==> src/rtl/nes_bus_pkg.sv <==
// Purpose: shared NES CPU-bus types and register addresses for bus initiators.
// Latency: n/a (types and constants only).
// Backpressure: n/a.
// Contents: dma_state_t (OAM DMA sequencer states), OAMDMA_ADDR, OAMDATA_ADDR.
package nes_bus_pkg;

    // OAM DMA sequencer states; 3 bits covers all six.
    typedef enum logic [2:0] {
        IDLE  = 3'd0,
        HALT  = 3'd1,
        DUMMY = 3'd2,
        ALIGN = 3'd3,
        READ  = 3'd4,
        WRITE = 3'd5
    } dma_state_t;

    // CPU write here starts a sprite DMA; the write data is the source page.
    localparam logic [15:0] OAMDMA_ADDR  = 16'h4014;
    // PPU OAM data port; every copied byte is written here.
    localparam logic [15:0] OAMDATA_ADDR = 16'h2004;

endpackage

==> src/rtl/oam_dma.sv <==
// Purpose: NES sprite DMA initiator and CPU/DMA bus mux; copies page {pg,00..FF} to DEST_ADDR.
// Latency: trigger to rdy=1 is HALT(>=1) + DUMMY(1) + ALIGN(0/1) + 512 cycles.
// Backpressure: halts the CPU with rdy=0 while the DMA owns the bus; no stall on the memory side.
// Ports:
//   clk_ph1, rst (sync, active-low)        : clock and reset
//   cpu_Addr_bus/cpu_Data_bus_out/cpu_R_nW : CPU-side bus request
//   Data_bus_in                            : memory read data for the current Addr_bus
//   Addr_bus/Data_bus_out/R_nW             : muxed bus towards memory/IO decode
//   rdy                                    : CPU advance enable (registered)
//   dma_active                             : DMA owns the bus (DUMMY/ALIGN/READ/WRITE)
module oam_dma
    import nes_bus_pkg::*;
#(
    parameter logic [15:0] TRIG_ADDR = OAMDMA_ADDR,
    parameter logic [15:0] DEST_ADDR = OAMDATA_ADDR
) (
    input  logic        clk_ph1,
    input  logic        rst,
    input  logic [15:0] cpu_Addr_bus,
    input  logic [7:0]  cpu_Data_bus_out,
    input  logic        cpu_R_nW,
    input  logic [7:0]  Data_bus_in,
    output logic [15:0] Addr_bus,
    output logic [7:0]  Data_bus_out,
    output logic        R_nW,
    output logic        rdy,
    output logic        dma_active
);

    dma_state_t  r_state;
    dma_state_t  w_next_state;
    logic [7:0]  r_page;
    logic [7:0]  r_idx;
    logic [7:0]  r_latch;
    logic        r_parity;
    logic        r_rdy;
    logic        w_trigger;
    logic        w_last_byte;

    assign w_trigger   = (r_state == IDLE) && !cpu_R_nW && (cpu_Addr_bus == TRIG_ADDR);
    assign w_last_byte = (r_idx == 8'hFF);

    // State, counters and the parity toggle. rdy is registered from the
    // next state so it drops the cycle after the trigger and rises the
    // cycle after the final WRITE.
    always_ff @(posedge clk_ph1) begin
        if (!rst) begin
            r_state  <= IDLE;
            r_page   <= 8'h00;
            r_idx    <= 8'h00;
            r_latch  <= 8'h00;
            r_parity <= 1'b0;
            r_rdy    <= 1'b1;
        end else begin
            r_state  <= w_next_state;
            r_parity <= ~r_parity;
            r_rdy    <= (w_next_state == IDLE);
            if (w_trigger) begin
                r_page <= cpu_Data_bus_out;
                r_idx  <= 8'h00;
            end
            if (r_state == READ) begin
                r_latch <= Data_bus_in;
            end
            // idx is 8 bits wide so it can never carry into the page.
            if ((r_state == WRITE) && !w_last_byte) begin
                r_idx <= r_idx + 8'd1;
            end
        end
    end

    // Next-state logic.
    always_comb begin
        w_next_state = r_state;
        case (r_state)
            IDLE: begin
                if (w_trigger) w_next_state = HALT;
            end
            HALT: begin
                // The CPU can only be stopped on a read cycle; let pending writes drain.
                if (cpu_R_nW) w_next_state = DUMMY;
            end
            DUMMY: begin
                // r_parity is the current cycle; the next cycle's parity is ~r_parity.
                // READ must begin on an even cycle, so burn one ALIGN when the next would be odd.
                if (!r_parity) w_next_state = ALIGN;
                else           w_next_state = READ;
            end
            ALIGN: begin
                w_next_state = READ;
            end
            READ: begin
                w_next_state = WRITE;
            end
            WRITE: begin
                if (w_last_byte) w_next_state = IDLE;
                else             w_next_state = READ;
            end
            default: begin
                w_next_state = IDLE;
            end
        endcase
    end

    // Bus mux: CPU pass-through in IDLE/HALT, DMA-driven otherwise.
    // DUMMY/ALIGN re-read the CPU's held address, which is side-effect free.
    always_comb begin
        Addr_bus     = cpu_Addr_bus;
        Data_bus_out = cpu_Data_bus_out;
        R_nW         = cpu_R_nW;
        case (r_state)
            DUMMY, ALIGN: begin
                Addr_bus     = cpu_Addr_bus;
                Data_bus_out = r_latch;
                R_nW         = 1'b1;
            end
            READ: begin
                Addr_bus     = {r_page, r_idx};
                Data_bus_out = r_latch;
                R_nW         = 1'b1;
            end
            WRITE: begin
                Addr_bus     = DEST_ADDR;
                Data_bus_out = r_latch;
                R_nW         = 1'b0;
            end
            default: begin
                Addr_bus     = cpu_Addr_bus;
                Data_bus_out = cpu_Data_bus_out;
                R_nW         = cpu_R_nW;
            end
        endcase
    end

    assign rdy        = r_rdy;
    assign dma_active = (r_state == DUMMY) || (r_state == ALIGN) ||
                        (r_state == READ)  || (r_state == WRITE);

endmodule

==> config.mk <==
export PLATFORM = asap7
export DESIGN_NAME = oam_dma
export DESIGN_NICKNAME = d
export VERILOG_FILES = /design/src/rtl/nes_bus_pkg.sv /design/src/rtl/oam_dma.sv
export SDC_FILE = /design/constraint.sdc
export NUM_CORES = 1
export LEC_CHECK = 0
export BUFFER_PORTS_ARGS = -buffer_cell BUFx3_ASAP7_75t_R
export CORE_MARGIN = 1.2
export CORE_UTILIZATION = 45
export CORNER = TC
export CTS_CLUSTER_DIAMETER = 50
export DETAILED_ROUTE_END_ITERATION = 8
export PLACE_DENSITY = 0.81
export SLEW_MARGIN = 20
export SYNTH_ARGS = -nofsm -noshare
export SYNTH_HDL_FRONTEND = slang
export SYNTH_SLANG_ARGS = --single-unit
==> constraint.sdc <==
# times in ps, capacitances in fF
create_clock -name clk_ph1 -period 380 [get_ports clk_ph1]
set_clock_uncertainty 10 [all_clocks]
set_input_delay 0 -clock clk_ph1 [delete_from_list [all_inputs] [get_ports clk_ph1]]
set_output_delay 0 -clock clk_ph1 [all_outputs]
set_load 1 [all_outputs]
==> impl_metrics.csv, run 1 <==
group,metric,value,unit
finish,seq_area,8.456,sq um
critical_path,r2r_start,"r_state[2]",
placement,io_buffers,61,
power,internal_power,0.1306,mW
floorplanning,core_area,51.55,sq um
synth,syn-num-nets,245,
critical_path,r2r_end,"r_state[0]",
critical_path,crit_path_end_kind,"flop",
route,vias,2311,
power,peakVddDrop,1508,uV
route,drt_iter0_drc,25,
grt,grt_pass1_vias,2210,
floorplanning,start_util,48.05,%
synth,synth_cell_types,24,
floorplanning,pin_count,62,
grt,grt_max_degree,32,
power,power_switching,0.04170,mW
synth,ys.flop_type,"DFFHQNx1",
min_path,worstHoldPathCells,3,
synth,syn_area_per_cell,0.1180,sq um
placement,dp.cells,310,
sta,worst_slew_pin_slew,143.9,ps
critical_path,critPathTopFamily,"simple AND/OR/NAND/NOR gates",
finish,instances_no_fill,357,
cts,cts.repair.resized,0,
min_path,hp-start,"rst",
route,detail-route-antenna-nets,0,
floorplanning,rows,26,
power,power_leakage,34.54,nW
min_path,min_to,"r_parity",
power,seq_power_share,52.2,%
critical_path,cp_num_buf_inv,2,
grt,overflow,0,
sta,rsz0062_at_grt,"false",
flow_run,drv_cap,0,
critical_path,critPathMaxStageDelay,86,ps
route,wl_m2,203,um
critical_path,cp-start-kind,"flop",
sta,maxSlewViolCount,0,
critical_path,cp-startpoint,"r_state[2]",
critical_path,crit_chain,"INVx2, OR4x1, OR4x1, INVx2, OA31x2",
finish,multi_input_area,13.98,sq um
route,via_per_inst,6.473,
finish,nets,339,
grt,grt_pass1_wl,983,um
cts,cts_num_sinks,29,
sta,setup_viol,0,
sta,finalCritPeriodShare,84.91,%
finish,drive_gt1_share,54.75,%
route,wl_m4,63,um
sta,setup_tns,0,ps
route,drt-pass1-iter-count,3,
sta,fin_hold_ws,-0.1184,ps
synth,synth_area,24.77,sq um
synth,ys_seq_area_share,34.14,%
critical_path,critPathKind,"reg2reg",
cts,clk_root_buffer_cell,"BUFx2",
power,power_frac_comb,16.5,%
cts,clkTransAtPathRegs,28,ps
sta,maxSlewHeadroom,55.04,%
sta,min_period,322.7,ps
cts,cts_tree,"built",
power,clkPwrFrac,31.3,%
route,wirelength,615,um
power,swShare,24.20,%
cts,insertion_delay,50,ps
placement,gp_routability_congestion,0.5394,
critical_path,cp.arrival,354,ps
floorplanning,die_w,9.819,um
run_status,status,"complete, but fails checks",
power,powerDensity,5063,nW/um^2
critical_path,worstPathMaxFanout,14,
route,wl_m3,307,um
critical_path,required,411,ps
sta,max_freq,3099,MHz
power,finalPower,0.1723,mW
cts,ctsLongestPathBuffers,2,
route,routedWlPerCell,1.723,um
synth,synth-seq-cells,29,
cts,cts_made_buffers,5,
critical_path,rr_worst_depth,5,
finish,fillers,270,
run_status,violations,"hold timing",
critical_path,crit_cells,5,
cts,htreeDepth,2,
min_path,hold_path.class,"in2reg",
grt,grt_util_all_layers,7.973,%
floorplanning,design.die.area,96.41,sq um
sta,hold_violations,1,
critical_path,rrSetupSlack,57,ps
critical_path,slowest_stage,"DFFHQNx1",
synth,yosysWarnings,1,
synth,synthArstFlopShare,0,%
floorplanning,die_h,9.819,um
route,drc,0,
finish,syn_to_final_growth,37.38,%
placement,dpl.hpwl,442.3,um
finish,diodes,0,
synth,synth_cells,210,
[sequential cells by signal, indices dropped and copies added, names as in the netlist]
name,cells
r_idx,8
r_latch,8
r_page,8
r_parity,1
r_state,3
rdy,1
[layer usage]
metal,part of all wire (%),GRT usage (%)
M5,6.8,4.376
M6,0,0
M4,10,3.557
M7,0,0
M3,50,16.17
M2,33,14.75
[timing repair]
item / in CTS / in global routing
endpoints found under the hold margin: 25 / 2
hold buffers: 37 / 2
setup buffers: 0 / 0
[worst max path at each step]
stage                 endpoint  slack [ps]
floorplan           r_state[0]          99
global placement    r_state[0]          61
detailed placement  r_state[0]          56
CTS                 r_state[0]          60
global route        r_state[0]          46
finish              r_state[0]          57
[area by class of cell]
| class | instances | share of cell area, % |
|---|---|---|
| Multi-Input combinational cell | 142 | 41.09 |
| Sequential cell | 29 | 24.85 |
| Timing Repair Buffer | 102 | 24.55 |
| Tap cell | 52 | 4.456 |
| Inverter | 24 | 3.213 |
| Clock buffer | 7 | 1.628 |
| Clock inverter | 1 | 0.2142 |
[power by group through the flow]
stage | Sequential, mW | Clock, mW | Combinational, mW
floorplan | 0.0939 | 0 | 0.00720
global placement | 0.0940 | 0 | 0.0229
detailed placement | 0.0940 | 0 | 0.0230
CTS | 0.0900 | 0.0537 | 0.0280
global route | 0.0900 | 0.0572 | 0.0296
finish | 0.0900 | 0.0539 | 0.0284
[metrics by stage]
stage | cell area (sq um) | hold slack [ps] | setup slack, ps | util, %
6_report | 34.03 | -0.1184 | 57.34 | 66.01
2_1_floorplan | 24.77 | 6.995 | 99.41 | -
5_1_grt | 34.03 | 0.5673 | 46.13 | 66.01
4_1_cts | 33.88 | 0.1846 | 59.51 | 65.72
3_5_place_dp | 30.56 | 24.52 | 55.73 | 59.28
3_3_place_gp | 30.56 | 24.27 | 61.44 | 59.28
[synth_stat cells (2+ instances only)]
library cell  instances  share of area, %
DFFHQNx1             29                34
BUFx2                11               3.2
NAND2x1              20               7.1
BUFx3                 2              0.71
OR2x2                 8               2.8
OR3x1                 6               2.1
INVx1                21               3.7
OA21x2               15               6.2
OAI21x1               7               3.3
AND4x1                3               1.2
OR4x1                 7               2.9
OA211x2              22                10
AND3x1               17               6.0
AO21x1               25               8.8
AND2x2                6               2.1
INVx2                 3              0.71
[cells in the final DEF (no fill, tap or decap), drive strengths merged, types with 8 or more instances in the layout]
master  count
BUF       109
OR2         8
INV        25
AND3       17
OA21       15
AO21       25
NAND2      20
DFFHQN     29
OA211      22
[tightest hold or removal path, stage by stage]
cell    delay (ps)
BUFx2           15
BUFx3           31
AND2x2          30
[kinds of logic (layout without fill, tap and decap cells)]
group                  Yosys count  count (layout)  share of synthesized area, %
AO/OA/AOI/OAI                   72              72                         30.49
AND/OR/NAND/NOR                 69              69                         25.31
XOR/XNOR                         1               1                        0.6474
flip-flops                      29              29                         34.14
buffers and inverters           39             134                         9.417
Power figures use the tool's default switching activity.
==> run 2, diff against run 1 <==
Clock period 380 ps to 300 ps, I/O delays scaled along.
==> impl_metrics.csv, run 2 (synthesis results as in run 1) <==
group,metric,value,unit
run_status,status,"complete, no violations",
sta,max_freq,3566,MHz
power,power_frac_comb,16.4,%
finish,syn_to_final_growth,39.38,%
sta,min_period,280.4,ps
power,finalPower,0.2187,mW
cts,cts_made_buffers,5,
route,vias,2317,
route,wirelength,606,um
critical_path,crit_path_end_kind,"primary output",
route,wl_m4,61,um
cts,cts_num_sinks,29,
floorplanning,die_w,9.819,um
placement,place_area,31.06,sq um
floorplanning,start_util,48.05,%
floorplanning,design.die.area,96.41,sq um
power,seq_power_share,52.1,%
sta,setup_slack,19.58,ps
critical_path,cp-start-kind,"flop",
finish,final_cell_mix,"67 x BUFx3, 45 x BUFx2, 29 x DFFHQNx1",
placement,dpl.hpwl,442.3,um
critical_path,critPathKind,"reg2out",
finish,final_common_cell,"BUFx3",
floorplanning,die_h,9.819,um
cts,cts_tree,"built",
cts,htreeDepth,2,
power,swShare,24.37,%
route,drt_iter0_drc,43,
sta,maxSlewHeadroom,56.52,%
sta,finalCritPeriodShare,93.47,%
finish,fin_util,66.97,%
sta,setup_viol,0,
floorplanning,pin_count,62,
sta,worst_slew_pin_slew,139.1,ps
route,via_per_inst,6.401,
cts,postCtsSetupBuffers,0,
route,drt-pass1-iter-count,4,
route,wl_m2,211,um
critical_path,worstPathMaxFanout,17,
cts,clkTransAtPathRegs,28,ps
cts,cts.repair.resized,0,
critical_path,required,290,ps
min_path,hold_path.class,"in2reg",
sta,rsz0062_at_grt,"false",
finish,nets,344,
finish,largestRegisters,"r_idx x8, r_latch x8, r_page x8",
finish,finalInstanceArea,34.53,sq um
power,power_switching,0.05330,mW
power,peakVddDrop,1647,uV
route,drc,0,
power,powerDensity,6335,nW/um^2
route,detail-route-antenna-nets,0,
sta,maxSlewViolCount,0,
grt,grt_pass1_wl,961,um
finish,diodes,0,
floorplanning,core_area,51.55,sq um
grt,grt_max_degree,32,
flow_run,drv_cap,0,
power,power_leakage,35.77,nW
route,wl_m3,290,um
sta,setup_tns,0,ps
power,clkPwrFrac,31.5,%
finish,fillers,283,
grt,overflow,0,
floorplanning,rows,26,
grt,grt_pass1_vias,2220,
placement,gp_routability_congestion,0.5688,
critical_path,cp.arrival,270,ps
power,internal_power,0.1654,mW
cts,insertion_delay,50,ps
placement,pre_cts_ws,27.88,ps
cts,ctsLongestPathBuffers,2,
grt,grt_util_all_layers,7.716,%
finish,drive_gt1_share,55.48,%
placement,io_buffers,61,
cts,clk_root_buffer_cell,"BUFx2",
route,routedWlPerCell,1.674,um
sta,hold_violations,0,
cts,postCtsHoldBufs,37,
run 2: final timing paths:
| kind | from | slack [ps] | depth (start not counted) | to |
|---|---|---|---|---|
| min reg2reg | r_parity | 60 | 1 | r_parity |
| max | r_state[1] | 20 | 5 | Addr_bus[4] |
| min | rst | 5 | 3 | r_idx[7] |
| max reg2reg | r_state[2] | 21 | 6 | r_page[0] |
run 2: routing by layer:
metal,global-route usage [%],share of wire [%],vias to the layer above
M7,0,0,-
M6,0,0,0
M5,4.118,7.1,0
M4,3.515,10,45
M3,15.32,48,150
M2,14.70,35,1191
M1,-,-,931
run 2: power groups by stage:
| stage | combinational, mW | sequential, mW | clock [mW] |
|---|---|---|---|
| final | 0.0358 | 0.114 | 0.0690 |
| after global routing | 0.0375 | 0.114 | 0.0724 |
| after CTS | 0.0354 | 0.114 | 0.0685 |
| after detailed placement | 0.0290 | 0.119 | 0 |
| after global placement | 0.0290 | 0.119 | 0 |
| after floorplan | 0.00912 | 0.119 | 0 |
run 2: area by class of cell:
| cell class | count | area [sq um] | area share [%] |
|---|---|---|---|
| clock buffer | 7 | 0.5540 | 1.605 |
| clock inverter | 1 | 0.07290 | 0.2111 |
| inverter | 24 | 1.094 | 3.167 |
| multi-input combinational | 142 | 13.98 | 40.50 |
| sequential | 29 | 8.456 | 24.49 |
| tap | 52 | 1.516 | 4.392 |
| timing repair buffer | 107 | 8.850 | 25.63 |
run 2: through the flow:
step,hold slack [ps],cells
global placement,24.30,315
detailed placement,24.51,315
finish,5.244,362
floorplan,6.995,210
global route,0.6034,362
CTS,0.4174,360
run 2: worst max-delay path, cell delays in order (launching register included):
cell and delay [ps]:
DFFHQNx1 57, BUFx3 28, NAND2x1 62, OR3x1 38, OAI21x1 12, BUFx3 20
==> run 3, diff against run 2 <==
Settings changed: PLACE_DENSITY 0.81 to not set, PLACE_DENSITY_LB_ADDON set to 0.3.
==> impl_metrics.csv, run 3 (synthesis results as in run 1) <==
group,metric,value,unit
floorplanning,rows,26,
flow_run,drv_cap,0,
cts,postCtsSetupBuffers,0,
power,clkPwrFrac,37.1,%
route,drt_iter0_drc,43,
finish,drive_gt1_share,55.34,%
route,wl_m3,296,um
floorplanning,start_util,48.05,%
critical_path,rrSetupSlack,23,ps
route,detail-route-antenna-nets,0,
route,wirelength,630,um
sta,setup_viol,0,
floorplanning,design.die.area,96.41,sq um
min_path,hp-start,"rst",
sta,hold_violations,0,
sta,min_period,281.1,ps
finish,nets,343,
critical_path,cp-start-kind,"flop",
route,via_per_inst,6.418,
critical_path,required,290,ps
cts,ctsLongestPathBuffers,2,
power,swShare,22.16,%
cts,postCtsHoldBufs,35,
floorplanning,die_w,9.819,um
power,internal_power,0.1859,mW
grt,grt_util_all_layers,7.919,%
critical_path,r2r_start,"r_state[2]",
grt,grt_pass1_wl,1006,um
route,wl_m2,232,um
finish,syn_to_final_growth,39.97,%
min_path,hold_path.class,"in2reg",
sta,setup_tns,0,ps
sta,maxSlewHeadroom,57.14,%
finish,fillers,282,
finish,diodes,0,
placement,io_buffers,61,
finish,largestRegisters,"r_idx x8, r_latch x8, r_page x8",
grt,grt_pass1_vias,2244,
cts,cts_made_buffers,5,
cts,cts.repair.resized,0,
power,power_leakage,35.97,nW
critical_path,worstPathMaxFanout,17,
cts,htreeDepth,2,
floorplanning,die_h,9.819,um
grt,overflow,0,
sta,max_freq,3558,MHz
critical_path,cp.arrival,271,ps
cts,cts_num_sinks,29,
cts,clk_root_buffer_cell,"BUFx2",
sta,finalCritPeriodShare,93.68,%
sta,rsz0062_at_grt,"false",
placement,gp_routability_congestion,0.5599,
power,peakVddDrop,2284,uV
route,drt-pass1-iter-count,4,
power,power_frac_comb,15.2,%
critical_path,crit_path_end_kind,"primary output",
finish,final_cell_mix,"67 x BUFx3, 44 x BUFx2, 29 x DFFHQNx1",
critical_path,cp-startpoint,"r_state[1]",
finish,final_common_cell,"BUFx3",
grt,grt_max_degree,33,
floorplanning,pin_count,62,
power,seq_power_share,47.7,%
sta,maxSlewViolCount,0,
route,routedWlPerCell,1.745,um
route,wl_m4,65,um
sta,worst_slew_pin_slew,137.1,ps
power,power_switching,0.05295,mW
floorplanning,core_area,51.55,sq um
run_status,status,"complete, no violations",
route,vias,2317,
cts,cts_tree,"built",
critical_path,critPathKind,"reg2out",
power,powerDensity,6890,nW/um^2
route,drc,0,
cts,insertion_delay,51,ps
power,finalPower,0.2389,mW
cts,clkTransAtPathRegs,31,ps
placement,dpl.hpwl,450.5,um
route,highest_layer,"M5",
==> run 3: cell count changes in the layout (fill, tap and decap cells not counted) <==
| cell | delta |
|---|---|
| BUFx10 | +2 |
| BUFx2 | -1 |
| BUFx4f | -1 |
| INVx3 | -1 |
==> run 3: path summary, 6_finish.rpt <==
check,to,cells past startpoint
setup / recovery,Addr_bus[13],5
hold / removal,r_state[2],3
setup reg to reg,r_page[7],6
hold reg to reg,r_parity,1
==> run 3: metrics by stage <==
| stage | hold WS, ps | area (sq um) | instances | utilization, % | setup slack (ps) |
|---|---|---|---|---|---|
| 3_5_place_dp | 24.57 | 31.06 | 315 | 60.24 | 27.89 |
| 2_1_floorplan | 6.995 | 24.77 | 210 | - | 19.41 |
| 4_1_cts | 0.3605 | 34.45 | 358 | 66.83 | 18.80 |
| 3_3_place_gp | 24.29 | 31.06 | 315 | 60.24 | 32.68 |
| 5_1_grt | 0.3804 | 34.67 | 361 | 67.25 | 5.836 |
| 6_report | 1.077 | 34.67 | 361 | 67.25 | 18.95 |
==> run 3: power groups by stage <==
| stage | clock [mW] | sequential (mW) | combinational, mW |
|---|---|---|---|
| 2_1_floorplan | 0 | 0.119 | 0.00912 |
| 3_3_place_gp | 0 | 0.119 | 0.0290 |
| 3_5_place_dp | 0 | 0.119 | 0.0291 |
| 4_1_cts | 0.0880 | 0.114 | 0.0355 |
| 5_1_grt | 0.0917 | 0.114 | 0.0378 |
| 6_report | 0.0886 | 0.114 | 0.0364 |
==> run 3: final cells by class <==
class                      count  area, sq um  share of cell area, %
timing repair buffer         106        8.777                  25.32
multi-input combinational    142        13.98                  40.33
clock buffer                   8       0.8456                  2.439
inverter                      24        1.094                  3.154
sequential                    29        8.456                  24.39
tap                           52        1.516                  4.373
==> run 3: layer usage <==
layer  GRT usage, %  vias to the layer above
M6                0                        0
M3            15.09                      144
M5            3.132                        0
M2            16.46                     1205
M4            3.970                       39
M7                0                        -
M1                -                      929
==> run 3: critical path, cell delays in order, from the launching register on <==
cell,delay (ps)
DFFHQNx1,58
BUFx3,28
NAND2x1,64
AOI21x1,23
AO21x1,26
BUFx3,19
